$ cat src/rtl/spi_pkg.sv
// Shared types for the SPI word receiver: FSM state encoding and the
// CPOL/CPHA to sampling-edge mapping.
package spi_pkg;

    typedef enum logic {
        ST_IDLE  = 1'b0,
        ST_SHIFT = 1'b1
    } state_t;

    typedef enum logic {
        EDGE_RISE = 1'b0,
        EDGE_FALL = 1'b1
    } edge_t;

    // The leading edge rises when CPOL=0; CPHA=1 moves sampling to the trailing edge.
    function automatic edge_t sample_edge(input logic cpol, input logic cpha);
        return (cpol ^ cpha) ? EDGE_FALL : EDGE_RISE;
    endfunction

endpackage

$ cat src/rtl/spi_word_rx_if.sv
// SPI pins plus the receive-word stream and the MISO return word.
// Handshake: a word transfers on a clk edge where out_valid and out_ready are both high;
// out_valid stays high and out_data stays stable until that transfer happens.
interface spi_word_rx_if #(
    parameter int WIDTH = 16
);
    logic             nCS;
    logic             SCK;
    logic             MOSI;
    logic             MISO;
    logic [WIDTH-1:0] out_data;
    logic             out_valid;
    logic             out_ready;
    logic [WIDTH-1:0] tx_data;

    modport master (
        output nCS, SCK, MOSI, out_ready, tx_data,
        input  MISO, out_data, out_valid
    );

    modport slave (
        input  nCS, SCK, MOSI, out_ready, tx_data,
        output MISO, out_data, out_valid
    );
endinterface

$ cat src/rtl/sync_fifo.sv
// Single-clock FIFO with occupancy count; a push into a full FIFO succeeds
// only when a pop happens in the same cycle.
module sync_fifo #(
    parameter int  WIDTH = 16,
    parameter int  DEPTH = 4,
    localparam int AW    = $clog2(DEPTH)
) (
    input  logic             clk,
    input  logic             rst,
    input  logic             push,
    input  logic [WIDTH-1:0] push_data,
    input  logic             pop,
    output logic [WIDTH-1:0] head,
    output logic             full,
    output logic             empty,
    output logic [AW:0]      level
);
    logic [WIDTH-1:0] mem [DEPTH];
    logic [AW-1:0]    wr_ptr;
    logic [AW-1:0]    rd_ptr;
    logic             do_push;
    logic             do_pop;

    assign full    = (level == (AW + 1)'(DEPTH));
    assign empty   = (level == '0);
    assign do_pop  = pop & ~empty;
    assign do_push = push & (~full | do_pop);
    assign head    = empty ? '0 : mem[rd_ptr];

    always_ff @(posedge clk) begin
        if (rst) begin
            wr_ptr <= '0;
            rd_ptr <= '0;
            level  <= '0;
        end else begin
            if (do_push) wr_ptr <= wr_ptr + 1'b1;
            if (do_pop)  rd_ptr <= rd_ptr + 1'b1;
            case ({do_push, do_pop})
                2'b10:   level <= level + 1'b1;
                2'b01:   level <= level - 1'b1;
                default: level <= level;
            endcase
        end
    end

    always_ff @(posedge clk) begin
        if (do_push) mem[wr_ptr] <= push_data;
    end

endmodule

$ cat src/rtl/spi_word_rx.sv
// SPI slave receiver: oversamples nCS/SCK/MOSI with clk, assembles MSB-first
// words into a FIFO and returns tx_data on MISO.
module spi_word_rx
    import spi_pkg::*;
#(
    parameter int  WIDTH = 16,
    parameter int  DEPTH = 4,
    parameter int  CPOL  = 0,
    parameter int  CPHA  = 0,
    localparam int LW    = $clog2(DEPTH) + 1
) (
    input  logic          clk,
    input  logic          rst,
    spi_word_rx_if.slave  bus,
    output logic [LW-1:0] level,
    output logic          overflow,
    input  logic          ovf_clr,
    output logic          frame_err,
    output state_t        dbg_state
);
    localparam int    CW        = $clog2(WIDTH);
    localparam edge_t SAMP_EDGE = sample_edge(CPOL != 0, CPHA != 0);
    localparam logic  SCK_IDLE  = (CPOL != 0);

    logic [2:0] ncs_s;
    logic [2:0] sck_s;
    logic [1:0] mosi_s;

    // nCS stages reset low: a frame already open at reset is not seen as a new
    // select, so shifting resumes only after a later falling edge.
    always_ff @(posedge clk) begin
        if (rst) begin
            ncs_s  <= '0;
            sck_s  <= {3{SCK_IDLE}};
            mosi_s <= '0;
        end else begin
            ncs_s  <= {ncs_s[1:0], bus.nCS};
            sck_s  <= {sck_s[1:0], bus.SCK};
            mosi_s <= {mosi_s[0], bus.MOSI};
        end
    end

    logic ncs_fall, ncs_rise, sck_rise, sck_fall, samp_evt, drv_evt, mosi_bit;

    assign ncs_fall = ncs_s[2] & ~ncs_s[1];
    assign ncs_rise = ~ncs_s[2] & ncs_s[1];
    assign sck_rise = ~sck_s[2] & sck_s[1];
    assign sck_fall = sck_s[2] & ~sck_s[1];
    assign mosi_bit = mosi_s[1];
    assign samp_evt = (SAMP_EDGE == EDGE_RISE) ? sck_rise : sck_fall;
    assign drv_evt  = (SAMP_EDGE == EDGE_RISE) ? sck_fall : sck_rise;

    state_t           state;
    logic [CW-1:0]    bit_cnt;
    logic [WIDTH-2:0] rx_sr;
    logic [WIDTH-1:0] tx_sr;
    logic             miso_q;
    logic             word_done;
    logic [WIDTH-1:0] rx_word;
    logic             fifo_full;
    logic             fifo_empty;
    logic             pop;

    assign rx_word   = {rx_sr, mosi_bit};
    assign word_done = (state == ST_SHIFT) && !ncs_rise && samp_evt &&
                       (bit_cnt == CW'(WIDTH - 1));

    always_ff @(posedge clk) begin
        if (rst) begin
            state     <= ST_IDLE;
            bit_cnt   <= '0;
            rx_sr     <= '0;
            tx_sr     <= '0;
            miso_q    <= 1'b0;
            frame_err <= 1'b0;
        end else begin
            frame_err <= 1'b0;
            case (state)
                ST_IDLE: begin
                    if (ncs_fall) begin
                        state   <= ST_SHIFT;
                        bit_cnt <= '0;
                        // CPHA=0 must present the MSB before the first sampling edge.
                        if (CPHA == 0) begin
                            miso_q <= bus.tx_data[WIDTH-1];
                            tx_sr  <= {bus.tx_data[WIDTH-2:0], 1'b0};
                        end else begin
                            tx_sr  <= bus.tx_data;
                        end
                    end
                end
                ST_SHIFT: begin
                    if (ncs_rise) begin
                        state     <= ST_IDLE;
                        bit_cnt   <= '0;
                        miso_q    <= 1'b0;
                        frame_err <= (bit_cnt != '0);
                    end else if (samp_evt) begin
                        rx_sr <= rx_word[WIDTH-2:0];
                        if (word_done) begin
                            bit_cnt <= '0;
                            tx_sr   <= bus.tx_data;
                        end else begin
                            bit_cnt <= bit_cnt + 1'b1;
                        end
                    end else if (drv_evt) begin
                        miso_q <= tx_sr[WIDTH-1];
                        tx_sr  <= {tx_sr[WIDTH-2:0], 1'b0};
                    end
                end
                default: state <= ST_IDLE;
            endcase
        end
    end

    assign pop       = bus.out_ready & ~fifo_empty;
    assign bus.out_valid = ~fifo_empty;
    assign bus.MISO  = miso_q;
    assign dbg_state = state;

    sync_fifo #(
        .WIDTH (WIDTH),
        .DEPTH (DEPTH)
    ) u_fifo (
        .clk       (clk),
        .rst       (rst),
        .push      (word_done),
        .push_data (rx_word),
        .pop       (pop),
        .head      (bus.out_data),
        .full      (fifo_full),
        .empty     (fifo_empty),
        .level     (level)
    );

    // A dropped word sets the flag even if a clear arrives in the same cycle.
    always_ff @(posedge clk) begin
        if (rst) begin
            overflow <= 1'b0;
        end else if (word_done && fifo_full && !pop) begin
            overflow <= 1'b1;
        end else if (ovf_clr) begin
            overflow <= 1'b0;
        end
    end

endmodule
$ cat src/flat_wrapper.sv
// flat-port wrapper written by rule: the top's interface ports become plain ports
module spi_word_rx_flat import spi_pkg::*;
#(
    parameter int  WIDTH = 16,
    parameter int  DEPTH = 4,
    parameter int  CPOL  = 0,
    parameter int  CPHA  = 0,
    localparam int LW    = $clog2(DEPTH) + 1
)
  (clk, rst, level, overflow, ovf_clr, frame_err, dbg_state, bus_nCS, bus_SCK, bus_MOSI, bus_out_ready, bus_tx_data, bus_MISO, bus_out_data, bus_out_valid);
  spi_word_rx_if #(.WIDTH(WIDTH)) bus_i ();
  input  logic clk;
  input  logic rst;
  output logic [LW-1:0] level;
  output logic overflow;
  input  logic ovf_clr;
  output logic frame_err;
  output state_t dbg_state;
  input wire logic [$bits(bus_i.nCS)-1:0] bus_nCS;
  input wire logic [$bits(bus_i.SCK)-1:0] bus_SCK;
  input wire logic [$bits(bus_i.MOSI)-1:0] bus_MOSI;
  input wire logic [$bits(bus_i.out_ready)-1:0] bus_out_ready;
  input wire logic [$bits(bus_i.tx_data)-1:0] bus_tx_data;
  output wire logic [$bits(bus_i.MISO)-1:0] bus_MISO;
  output wire logic [$bits(bus_i.out_data)-1:0] bus_out_data;
  output wire logic [$bits(bus_i.out_valid)-1:0] bus_out_valid;
  assign bus_i.nCS = bus_nCS;
  assign bus_i.SCK = bus_SCK;
  assign bus_i.MOSI = bus_MOSI;
  assign bus_i.out_ready = bus_out_ready;
  assign bus_i.tx_data = bus_tx_data;
  assign bus_MISO = bus_i.MISO;
  assign bus_out_data = bus_i.out_data;
  assign bus_out_valid = bus_i.out_valid;
  spi_word_rx #(.WIDTH(WIDTH), .DEPTH(DEPTH), .CPOL(CPOL), .CPHA(CPHA)) u_core (.clk(clk), .rst(rst), .bus(bus_i), .level(level), .overflow(overflow), .ovf_clr(ovf_clr), .frame_err(frame_err), .dbg_state(dbg_state));
endmodule
$ cat config.mk
export PLATFORM = ihp-sg13g2
export DESIGN_NAME = spi_word_rx_flat
export DESIGN_NICKNAME = d
export VERILOG_FILES = /design/src/rtl/spi_pkg.sv /design/src/rtl/spi_word_rx_if.sv /design/src/rtl/sync_fifo.sv /design/src/rtl/spi_word_rx.sv /design/src/flat_wrapper.sv
export SDC_FILE = /design/constraint.sdc
export NUM_CORES = 1
export LEC_CHECK = 0
export BUFFER_PORTS_ARGS = -buffer_cell sg13g2_buf_4
export CORE_MARGIN = 20
export CORE_UTILIZATION = 38
export CTS_CLUSTER_DIAMETER = 200
export DETAILED_ROUTE_END_ITERATION = 8
export GPL_ROUTABILITY_DRIVEN = 0
export PLACE_DENSITY = 0.57
export REMOVE_ABC_BUFFERS = 1
export SYNTH_ARGS = -nofsm -noshare
export SYNTH_HDL_FRONTEND = slang
export SYNTH_HIERARCHICAL = 1
export SYNTH_SLANG_ARGS = --single-unit
export TNS_END_PERCENT = 100
$ cat constraint.sdc
create_clock -name clk -period 2 [get_ports clk]
set_input_delay 0.2 -clock clk [delete_from_list [all_inputs] [get_ports clk]]
set_output_delay 0.2 -clock clk [all_outputs]
set_load 0.05 [all_outputs]
-- Word level (Yosys, flattened, before mapping)
Memory sizes are Yosys's and may differ from the RTL's. A register that Yosys moved wholly into a read port is not among the register bits.
Cells that the tools add are included.
- add/sub/neg operators: 5
- equality and inequality tests: 11
- mux-type cells: 27
- bitwise gates (word level): 16
- reduce and logical (&&, ||, !) cells: 16
- operators with widths (cell ; count):
    two-way mux 16 bit ; 6
    one-hot mux 16 bit (2 select lines) ; 1
    two-way mux 4 bit ; 4
    two-way mux 1 bit ; 10
    != test 3 x 1 -> 1 bit (second input constant) ; 3
    NOT 1 bit ; 8
    one-hot mux 4 bit (2 select lines) ; 1
    AND 1 bit ; 7
    one-hot mux 3 bit (2 select lines) ; 1
    AND reduction 3 bit ; 2
    logical AND 1 bit ; 5
    adder 2 x 1 -> 2 bit (second input constant) ; 2
    adder 4 x 1 -> 4 bit (second input constant) ; 1
    == test 4 bit (second input constant) ; 1
    two-way mux 2 bit ; 2
    one-hot mux 1 bit (2 select lines) ; 2
    AND reduction 4 bit ; 1
    nonzero test 2 bit ; 2
    nonzero test 4 bit ; 1
    adder 3 x 1 -> 3 bit (second input constant) ; 1
    == test 3 bit (second input constant) ; 1
    zero test 3 bit ; 1
    != test 3 x 2 -> 1 bit (second input constant) ; 1
    != test 3 bit (second input constant) ; 1
    9 further kinds ; 10
- flip-flop bits (word level): 54
- RAM bits: 64
- word-level logic and storage cells: 89
- memories: 1
- memory list (memory ; words ; width ; rd ports ; clocked after memory_dff ; wr ports ; line ; text):
    u_core.u_fifo.mem ; 4 ; 16 ; 1 ; 1 ; 1 ; sync_fifo.sv:18 ; logic [WIDTH-1:0] mem [DEPTH];

-- Logic depth before layout (Yosys ltp)
Gate-level depths: netlist (run 1).
- depth after elaboration: 10
- depth in mapped cells: 10

-- Modules after synthesis
The synthesis (run 1) kept the hierarchy.
- modules (own cells, without submodules) (module ; instances ; cells an instance ; area an instance (um^2)):
    sync_fifo ; 1 ; 226 ; 6174.4
    spi_word_rx ; 1 ; 284 ; 4632.2

-- Worst setup path after synthesis (run 1)
No wires, ideal clock.
- path type: register -> register
- start: register u_core.u_fifo.level[0]
- end: memory u_core.u_fifo.mem[2][10]
- data arrival time: 1.741 ns
- path slack: 0.137 ns
- cell stages (with the launch flop): 10
- buffers on the path: 3
- path through: dfrbpq_1 -> buf_16 -> nor3_2 -> buf_1 -> nor2b_1 -> nand2b_1 -> o21ai_1 -> nor3_2 -> buf_8 -> mux2_1
- longest elaborated chain between the ends: 8
- RTL lines (element ; line ; text):
    start: declaration ; sync_fifo.sv:16 ; output logic [AW:0] level
    start signal: assignment ; sync_fifo.sv:39 ; 2'b10: level <= level + 1'b1;
    start signal: assignment ; sync_fifo.sv:40 ; 2'b01: level <= level - 1'b1;
    start signal: assignment ; sync_fifo.sv:41 ; default: level <= level;
    zero test 3 bit ; sync_fifo.sv:25 ; assign empty = (level == '0);
    net u_core.fifo_empty ; spi_word_rx.sv:61 ; logic fifo_empty;
    NOT 1 bit ; spi_word_rx.sv:116 ; assign pop = bus.out_ready & ~fifo_empty;
    AND 1 bit ; spi_word_rx.sv:116 ;
    net u_core.pop ; spi_word_rx.sv:62 ; logic pop;
    AND 1 bit ; sync_fifo.sv:26 ; assign do_pop = pop & ~empty;
    OR 1 bit ; sync_fifo.sv:27 ; assign do_push = push & (~full | do_pop);
    AND 1 bit ; sync_fifo.sv:27 ;
    two-way mux 1 bit ; sync_fifo.sv:47 ; if (do_push) mem[wr_ptr] <= push_data;
    two-way mux 1 bit (not written as such) ; sync_fifo.sv:47 ;
    end: declaration ; sync_fifo.sv:18 ;
The timed path passes the listed nets, and every way through them passes these cells.

-- Final worst setup path (run 1)
- start: register u_core.state (netlist: u_core/dbg_state)
- end: output dbg_state
- RTL lines (element ; line ; text):
    start: declaration ; spi_word_rx.sv:53 ; state_t state;
    start signal: assignment ; spi_word_rx.sv:70 ; state <= ST_IDLE;
    start signal: assignment ; spi_word_rx.sv:81 ; state <= ST_SHIFT;
    start signal: assignment ; spi_word_rx.sv:94 ; state <= ST_IDLE;
    end: declaration ; flat_wrapper.sv:18 ; output state_t dbg_state;
No word-level cell between the ends.

==> flow_summary_export.csv, run 1 <==
group,metric,value,unit
yosys,syn-instance-count,510,
grt,grt_pass1_vias,4439,
power,vdd_ir_drop_max,0.00958,V
sta,worst_pin_slew,0.377,ns
clocking,root_buffer,"buf_8",
critical_path,crit_fanout,8,
clocking,cts_made_buffers,49,
die,core_region_area,27300,µm²
sta,clock_skew,0.00775,ns
critical_path,reg2reg_from,"u_core/sck_s[1]",
yosys,seq_area_frac_synth,54.4,%
finish,design_area,13800,µm²
yosys,yosys_warnings,5,
min_path,holdPathStages,3,
clocking,cts.reportedPaths.clkPinSlew,0.02,ns
sta,setup_viol,0,
place,portBuffers,46,
die,io-pin-count,47,
route,drt_iter0_markers,155,
clocking,cts_setup_buffers,0,
yosys,ys_ff_latch,120,
critical_path,cp-end-kind,"output pin",
power,p_leak,928,nW
yosys,yosys.area.top_type_share,54.4,%
yosys,yosys.area.top_type,"dfrbpq_1",
die,fp.dieH,209,µm
clocking,clock_latency,0.37,ns
place,hpwl,13.0,mm
critical_path,worstPathRequired,1.80,ns
critical_path,critPathArrivalTime,1.65,ns
sta,rsz0062_at_grt,"no",
grt,grt_use_total,5.80,%
route,post-route-drc-count,0,
sta,period_needed,1.85,ns
sta,slew_viol_final,0,
grt,grt_antenna_before_repair,0,
yosys,synth_area_per_cell,21.2,µm²
power,p_total,6.72,mW
sta,hold-worst-slack,0.0515,ns
die,start_util,39.6,%
die,rows,43,
route,drt-pass1-iter-count,4,
min_path,hp-class,"primary input to register",
power,power_density,485,nW/µm²
yosys,post-synth-top-count-cell,"dfrbpq_1",
route,vias,4016,
yosys,synthTopCellsByCount,"dfrbpq_1 (120), mux2_1 (85), inv_1 (42), a21oi_1 (41), nand2_1 (34)",
sta,max_freq,542,MHz
route,wirelength,18.0,mm
finish,fill_cells,1541,
status,violations,"max-fanout violations",
yosys,yosysUniqueCellTypes,34,
route,wl_per_cell,24.0,µm
clocking,htree_num_levels,5,
critical_path,critPathLaunchType,"register",
die,die_w,209,µm
yosys,synth.area.top_cells,"dfrbpq_1 (54%), mux2_1 (14%), mux4_1 (5.6%), a21oi_1 (3.4%), nor2b_1 (2.7%)",
finish,area_growth,28.0,%
critical_path,r2r_slack,0.21,ns
route,maxUsedRoutingLayer,"Metal4",
finish,nNetsFinal,765,
route,wl_metal4,82,µm
yosys,synth_area,10800,µm²
sta,max-slew-margin-rel,85.0,%
critical_path,timing.rr.end,"u_core/u_fifo/mem[1][12]",
run,maxCapViolations,0,
place,dpl-instance-area,12200,µm²
min_path,hp-start,"ovf_clr",
clocking,clock_sinks,120,
finish,n_antenna_cell,0,
sta,fin_crit_sh,92.3,%
grt,grt-ovfl-total,0,
min_path,hold_end,"u_core/overflow",
die,die-area,43500,µm²
finish,fin_util,50.7,%
sta,hold_violations,0,
route,drtAntennaViolNets,0,
finish,drive_gt1_share,16.3,%
grt,grt_max_degree,17,
grt,grt_pass1_wl,28.8,mm
critical_path,path_class,"register to output pin",
status,status,"finished with violations",
route,via_per_inst,5.37,
finish,multi_input_area,4260,µm²
critical_path,ff2ff_path_depth,8,
die,nWellTaps,0,
yosys,synthFlopType,"dfrbpq_1",
clocking,cts_tree,"built",
clocking,cts.path.max_buffers,3,
route,dr_wl_metal3,8.19,mm
finish,seqCellArea,5880,µm²
route,wl_metal2,9.71,mm
sta,drv_fanout,1,
-- cells in the final DEF, fill, tap and decap left out, types with 7 or more instances in the layout --
cell and n:
a21oi_1 41, buf_1 36, buf_16 16, buf_4 47, buf_8 33, dfrbpq_1 120, inv_1 50, mux2_1 85
mux2_2 12, mux4_1 16, nand2_1 34, nor2_1 24, nor2b_1 32, nor3_1 7, o21ai_1 22, tiehi 120
-- flip-flops by register name, indices dropped and copies added, names as in the netlist, named ones only --
name / flops
u_core/u_fifo/mem: 64
u_core/dbg_state: 1
u_core/sck_s: 3
u_core/u_fifo/wr_ptr: 2
u_core/bit_cnt: 4
u_core/rx_sr: 15
u_core/bus.MISO: 1
u_core/tx_sr: 16
u_core/frame_err: 1
u_core/u_fifo/rd_ptr: 2
u_core/ncs_s: 3
u_core/overflow: 1
u_core/u_fifo/level: 3
u_core/mosi_s: 2
-- worst max path at each step --
| stage | from | end | slack [ns] | cells after the start |
|---|---|---|---|---|
| after floorplan | u_core/dbg_state | u_core/u_fifo/mem[0][0] | -0.19 | 5 |
| after global placement | u_core/bit_cnt[0] | u_core/u_fifo/mem[1][13] | 0.28 | 8 |
| after detailed placement | u_core/sck_s[1] | u_core/u_fifo/mem[1][14] | 0.23 | 8 |
| after CTS | u_core/dbg_state | dbg_state | 0.01 | 7 |
| after global routing | u_core/dbg_state | dbg_state | 0.01 | 7 |
| final | u_core/dbg_state | dbg_state | 0.15 | 7 |
-- through the flow --
| step | std cells | setup slack (ns) | setup TNS (ns) |
|---|---|---|---|
| 4_1_cts | 748 | 0.0116 | 0 |
| 5_1_grt | 748 | 0.0103 | 0 |
| 6_report | 748 | 0.155 | 0 |
| 3_3_place_gp | 688 | 0.276 | 0 |
| 2_1_floorplan | 599 | -0.194 | -4.08 |
| 3_5_place_dp | 688 | 0.228 | 0 |
-- power by group --
| group | switching (mW) | internal, mW | total [mW] |
|---|---|---|---|
| Clock | 0.923 | 2.38 | 3.30 |
| Combinational | 0.0795 | 0.0609 | 0.140 |
| Sequential | 0.00411 | 3.27 | 3.28 |
| Total | 1.01 | 5.71 | 6.72 |
-- cell type report --
class                           count  area share (%)
Clock buffer                       49            10.9
Timing Repair Buffer               92            7.57
Multi-Input combinational cell    317            30.8
Clock inverter                      8           0.315
Tie cell                          120            6.29
Sequential cell                   120            42.5
Inverter                           42            1.65
-- worst max-delay path, stage by stage, from the launching register on --
cell      delay, ns
dfrbpq_1       0.18
buf_1          0.14
buf_2          0.16
buf_1          0.14
buf_1          0.17
buf_1          0.18
buf_2          0.16
buf_4          0.15
-- cells by family after synthesis --
kind of cell	after synthesis	synth area share [%]
simple gates	134	11.1
flops	120	54.4
mux	113	22.1
buf+inv	71	6.01
compound gates	65	5.56
xor+xnor	5	0.672
other cells	2	0.134
-- metal layers --
| layer | global-route usage [%] | up-vias |
|---|---|---|
| Metal5 | 0 | - |
| Metal4 | 0 | 0 |
| Metal3 | 9.68 | 14 |
| Metal2 | 14.0 | 1789 |
| Metal1 | - | 2213 |
-- repair_timing --
action                     CTS  global route
hold buffers                 3             0
resized for setup            0             2
hold endpoints to repair     3             0
setup endpoints to repair    0             1
Note: power is estimated with default switching activity, not from simulation.
==> run 2: changes to the inputs <==
--- a/config.mk
+++ b/config.mk
@@ -12,6 +12,7 @@
 export DETAILED_ROUTE_END_ITERATION = 8
 export GPL_ROUTABILITY_DRIVEN = 0
 export PLACE_DENSITY = 0.57
+export RECOVER_POWER = 50
 export REMOVE_ABC_BUFFERS = 1
 export SYNTH_ARGS = -nofsm -noshare
 export SYNTH_HDL_FRONTEND = slang
==> run 2 against run 1 <==
Net effect: the flow still finishes with violations (max-fanout violations); combinational power is essentially flat; cell count is the same; critical path type unchanged; largest cell class unchanged; non-clock buffer count is the same; sequential power is essentially flat.
==> flow_summary_export.csv, run 2 (same netlist as run 1, synthesis figures left out) <==
group,metric,value,unit
finish,reg_top3,"u_core/u_fifo/mem (64), u_core/tx_sr (16), u_core/rx_sr (15)",
die,die-area,43500,µm²
route,via_per_inst,5.37,
finish,design_area,13700,µm²
critical_path,r2r_slack,0.20,ns
critical_path,worstPathRequired,1.80,ns
critical_path,ff2ff_path_depth,8,
sta,max-slew-margin-rel,85.0,%
min_path,hp-start,"ovf_clr",
critical_path,path_class,"register to output pin",
die,start_util,39.6,%
grt,grt_antenna_before_repair,0,
place,hpwl,13.0,mm
grt,grt_max_degree,17,
clocking,clock_latency,0.37,ns
finish,largest_register_ff_count,64,
sta,rsz0062_at_grt,"no",
min_path,hp-class,"primary input to register",
route,vias,4015,
sta,period_needed,1.84,ns
place,portBuffers,46,
clocking,root_buffer,"buf_8",
finish,nNetsFinal,765,
power,p_leak,931,nW
finish,fin_util,50.3,%
die,io-pin-count,47,
critical_path,crit_fanout,8,
sta,hold-worst-slack,0.0509,ns
sta,hold_violations,0,
power,power_density,489,nW/µm²
die,nWellTaps,0,
status,status,"finished with violations",
die,rows,43,
finish,drive_gt1_share,14.4,%
route,maxUsedRoutingLayer,"Metal4",
clocking,cts.reportedPaths.clkPinSlew,0.02,ns
route,post-route-drc-count,0,
die,die_w,209,µm
sta,slew_viol_final,0,
min_path,holdPathStages,3,
place,place_ws,0.228,ns
min_path,hold_end,"u_core/overflow",
sta,clock_skew,0.00769,ns
grt,grt_use_total,5.80,%
route,wl_per_cell,24.1,µm
run,maxCapViolations,0,
grt,grt-ovfl-total,0,
clocking,cts.path.max_buffers,3,
critical_path,timing.rr.end,"u_core/u_fifo/mem[3][0]",
die,core_region_area,27300,µm²
route,wl_metal2,9.71,mm
status,violations,"max-fanout violations",
clocking,htree_num_levels,5,
sta,drv_fanout,1,
route,dr_wl_metal3,8.21,mm
sta,max_freq,544,MHz
sta,fin_crit_sh,91.9,%
critical_path,critPathLaunchType,"register",
finish,top_register,"u_core/u_fifo/mem",
route,wirelength,18.0,mm
critical_path,reg2reg_from,"u_core/sck_s[1]",
finish,layout_common_cells,"dfrbpq_1 (120), tiehi (120), mux2_1 (85)",
power,vdd_ir_drop_max,0.00957,V
clocking,cts_made_buffers,49,
finish,area_growth,27.2,%
place,dpl-instance-area,12200,µm²
die,fp.dieH,209,µm
route,wl_metal4,85,µm
clocking,clock_sinks,120,
critical_path,critPathArrivalTime,1.64,ns
grt,grt_pass1_wl,28.8,mm
finish,n_antenna_cell,0,
sta,worst_pin_slew,0.376,ns
clocking,cts_tree,"built",
sta,setup_viol,0,
grt,grt_pass1_vias,4439,
route,drt_iter0_markers,158,
route,drt-pass1-iter-count,4,
finish,fill_cells,1549,
route,drtAntennaViolNets,0,
sta,setup_ws,0.162,ns
critical_path,cp-end-kind,"output pin",
[run 2: stage by stage]
step / setup TNS, ns / power, mW / instances
4_1_cts: 0 / 6.76 / 748
3_3_place_gp: 0 / 3.43 / 688
6_report: 0 / 6.72 / 748
5_1_grt: 0 / 6.91 / 748
2_1_floorplan: -4.08 / 3.38 / 599
3_5_place_dp: 0 / 3.43 / 688
[run 2: where the power goes]
part / switching [mW] / internal [mW]
Combinational: 0.0795 / 0.0594
Sequential: 0.00399 / 3.27
Clock: 0.924 / 2.38
Total: 1.01 / 5.71
[run 2: layer usage]
layer / vias to the layer above / GRT usage [%]
Metal2: 1783 / 14.0
Metal3: 18 / 9.68
Metal1: 2214 / -
Metal5: - / 0
Metal4: 0 / 0
[run 2: layout make-up]
class                           instances  area (µm²)  area share [%]
Clock buffer                           49        1500            10.9
Clock inverter                          8        43.5           0.317
Inverter                               42         229            1.66
Multi-Input combinational cell        317        4250            30.9
Sequential cell                       120        5880            42.8
Tie cell                              120         871            6.34
Timing Repair Buffer                   92         967            7.04
[run 2: worst max path at each step]
stage	start	end	slack, ns	depth (start not counted)
floorplan	u_core/dbg_state	u_core/u_fifo/mem[0][0]	-0.19	5
global placement	u_core/bit_cnt[0]	u_core/u_fifo/mem[1][13]	0.28	8
detailed placement	u_core/sck_s[1]	u_core/u_fifo/mem[1][14]	0.23	8
CTS	u_core/dbg_state	dbg_state	0.01	7
global route	u_core/dbg_state	dbg_state	0.01	7
finish	u_core/dbg_state	dbg_state	0.16	7
[run 2: repair_timing]
action / in CTS / in global routing
hold buffers: 3 / 0
endpoints found under the hold margin: 3 / 0
setup endpoints to repair: 0 / 1
setup buffers: 0 / 0
gates resized for setup: 0 / 2
[run 2: worst max-delay path: stages, from the launching register on]
cell and delay, ns:
dfrbpq_1 0.18, buf_1 0.14, buf_2 0.16, buf_1 0.14, buf_1 0.17, buf_1 0.18
buf_2 0.16, buf_4 0.15
==> run 3: changes to the inputs <==
--- a/config.mk
+++ b/config.mk
@@ -16,6 +16,5 @@
 export REMOVE_ABC_BUFFERS = 1
 export SYNTH_ARGS = -nofsm -noshare
 export SYNTH_HDL_FRONTEND = slang
-export SYNTH_HIERARCHICAL = 1
 export SYNTH_SLANG_ARGS = --single-unit
 export TNS_END_PERCENT = 100
==> run 3 against run 2 <==
Net effect: the flow still finishes with violations (max-fanout violations); sequential cell count stayed put; sequential share of layout area is 0.81 points higher; sequential power hardly changed; core utilization is 0.21 points lower; cell area is 1.8% lower; clock power hardly changed; power is 0.22% higher; first-iteration DRC count is 36% lower; setup slack better by 0.12 ns; synthesized area is 2.9% lower; cell count is 5.1% lower; non-clock buffer count is 1 lower.
==> flow_summary_export.csv, run 3 <==
group,metric,value,unit
status,status,"finished with violations",
status,violations,"max-fanout violations",
sta,max-slew-margin-rel,79.0,%
yosys,synth_area,10500,µm²
finish,multi_input_area,4170,µm²
clocking,root_buffer,"buf_8",
place,placedCellCount,649,
route,vias,3829,
grt,grt_pass1_wl,27.9,mm
run,maxCapViolations,0,
route,wirelength,17.5,mm
power,clock_power_share,49.4,%
route,drtAntennaViolNets,0,
yosys,post-synth-top-count-cell,"dfrbpq_1",
power,internal_power,5.71,mW
clocking,cts_made_buffers,49,
sta,clock_skew,0.00665,ns
route,drt_iter0_markers,101,
finish,design_area,13500,µm²
clocking,clock_sinks,120,
grt,grt-ovfl-total,0,
die,die-area,42500,µm²
sta,fin_crit_sh,85.8,%
die,rows,43,
power,p_sw,1.02,mW
route,via_per_inst,5.39,
power,comb_power_share,2.0,%
critical_path,crit_fanout,7,
critical_path,critPathLaunchType,"register",
sta,max_freq,583,MHz
die,start_util,39.0,%
route,drt-pass1-iter-count,4,
finish,fill_cells,1469,
critical_path,path_class,"register to output pin",
yosys,synth_area_per_cell,21.8,µm²
critical_path,worstPathRequired,1.80,ns
yosys,synthTopCellsByCount,"dfrbpq_1 (120), mux2_1 (96), nand2_1 (72), a21oi_1 (38), nor2b_1 (29)",
finish,n_antenna_cell,0,
die,core_region_area,26900,µm²
clocking,cts.path.max_buffers,3,
power,vdd_ir_drop_max,0.00648,V
finish,drive_gt1_share,13.0,%
grt,grt_use_total,5.80,%
sta,hold_violations,0,
place,hpwl,12.7,mm
power,p_total,6.73,mW
clocking,clock_latency,0.37,ns
finish,reg_top3,"u_core.u_fifo.mem (64), u_core.tx_sr (16), u_core.rx_sr (15)",
sta,worst_pin_slew,0.526,ns
finish,area_growth,28.5,%
route,wl_per_cell,24.7,µm
place,dpl-instance-area,11900,µm²
yosys,yosysUniqueCellTypes,30,
min_path,hp-class,"primary input to register",
die,io-pin-count,47,
sta,setup_viol,0,
sta,period_needed,1.72,ns
yosys,synthFlopType,"dfrbpq_1",
yosys,ys_ff_latch,120,
finish,layout_common_cells,"dfrbpq_1 (120), tiehi (120), mux2_1 (96)",
grt,grt_pass1_vias,4172,
yosys,syn-instance-count,482,
finish,top_register,"u_core.u_fifo.mem",
die,nWellTaps,0,
yosys,yosys_warnings,1,
clocking,cts.reportedPaths.clkPinSlew,0.02,ns
sta,drv_fanout,1,
place,portBuffers,46,
yosys,yosys.area.top_type,"dfrbpq_1",
clocking,htree_num_levels,5,
finish,seqCellArea,5880,µm²
grt,grt_antenna_before_repair,0,
yosys,yosys.area.top_type_share,56.0,%
grt,grt_max_degree,17,
finish,fin_util,50.1,%
clocking,cts_setup_buffers,0,
route,post-route-drc-count,0,
finish,largest_register_ff_count,64,
finish,layout.cells.non_filler,710,
sta,rsz0062_at_grt,"no",
finish,nNetsFinal,727,
yosys,synth.area.top_cells,"dfrbpq_1 (56%), mux2_1 (17%), mux4_1 (5.8%), nand2_1 (5.0%), a21oi_1 (3.3%)",
power,p_seq_share,48.7,%
critical_path,cp-end-kind,"output pin",
power,power_density,499,nW/µm²
yosys,seq_area_frac_synth,56.0,%
die,die_w,206,µm
power,swShare,15.2,%
sta,hold-worst-slack,0.0352,ns
die,fp.dieH,206,µm
sta,slew_viol_final,0,
critical_path,critPathArrivalTime,1.52,ns
clocking,cts_tree,"built",
power,p_leak,935,nW
## run 3: logic make-up (layout without fill, tap and decap cells)
kind of cell | Yosys count | after routing | share of synthesized area (%)
and+or+nand+nor | 148 | 148 | 11.9
DFF | 120 | 120 | 56.0
muxes | 112 | 112 | 22.4
AOI/OAI and AO/OA | 51 | 51 | 4.67
buffers and inverters | 44 | 153 | 4.10
xor gates and xnor gates | 6 | 6 | 0.830
other | 1 | 120 | 0.0692
## run 3: final cells by class
type / instances / area share (%)
clock buffers: 49 / 11.2
clock inverters: 8 / 0.323
inverters: 5 / 0.202
multi-input cells: 317 / 30.9
flip-flops and latches: 120 / 43.6
tie cells: 120 / 6.46
repair buffers: 91 / 7.36
## run 3: worst max-delay path: stages, from the launching register on
cell	delay, ns
dfrbpq_1	0.40
buf_2	0.28
mux4_1	0.28
nor2b_1	0.08
buf_4	0.10
## run 3: metrics by stage
stage	TNS (ns)	setup WS [ns]
5_1_grt	0	0.134
6_report	0	0.284
4_1_cts	0	0.222
3_5_place_dp	0	0.514
3_3_place_gp	0	0.540
2_1_floorplan	-7.54	-0.224
## run 3: what timing repair did
action | 4_1_cts | 5_1_grt
gates resized for setup | 0 | 0
endpoints found under the hold margin | 5 | 0
hold buffers | 4 | 0
## run 3: routing by layer
metal	GRT usage [%]	vias to the layer above	wire length, µm	share of wire [%]
Metal3	9.45	26	7880	45
Metal2	14.3	1678	9550	54
Metal5	0	-	0	0
Metal4	0	0	107	0.61
Metal1	-	2125	-	-
## run 3: final timing paths
check             cells past startpoint  slack, ns              start                      end
hold / removal                        3       0.04     bus_tx_data[0]          u_core.tx_sr[0]
hold reg to reg                       1       0.26    u_core.ncs_s[0]          u_core.ncs_s[1]
setup reg to reg                      6       0.49  u_core.bit_cnt[1]  u_core.u_fifo.mem[0][7]
setup / recovery                      4       0.28           register          bus_out_data[5]
## run 3: power by group through the flow
stage | clock [mW] | sequential (mW) | combinational [mW]
floorplan | 0 | 3.30 | 0.0696
global placement | 0 | 3.30 | 0.125
detailed placement | 0 | 3.30 | 0.125
CTS | 3.37 | 3.27 | 0.130
global route | 3.50 | 3.27 | 0.148
finish | 3.32 | 3.27 | 0.131
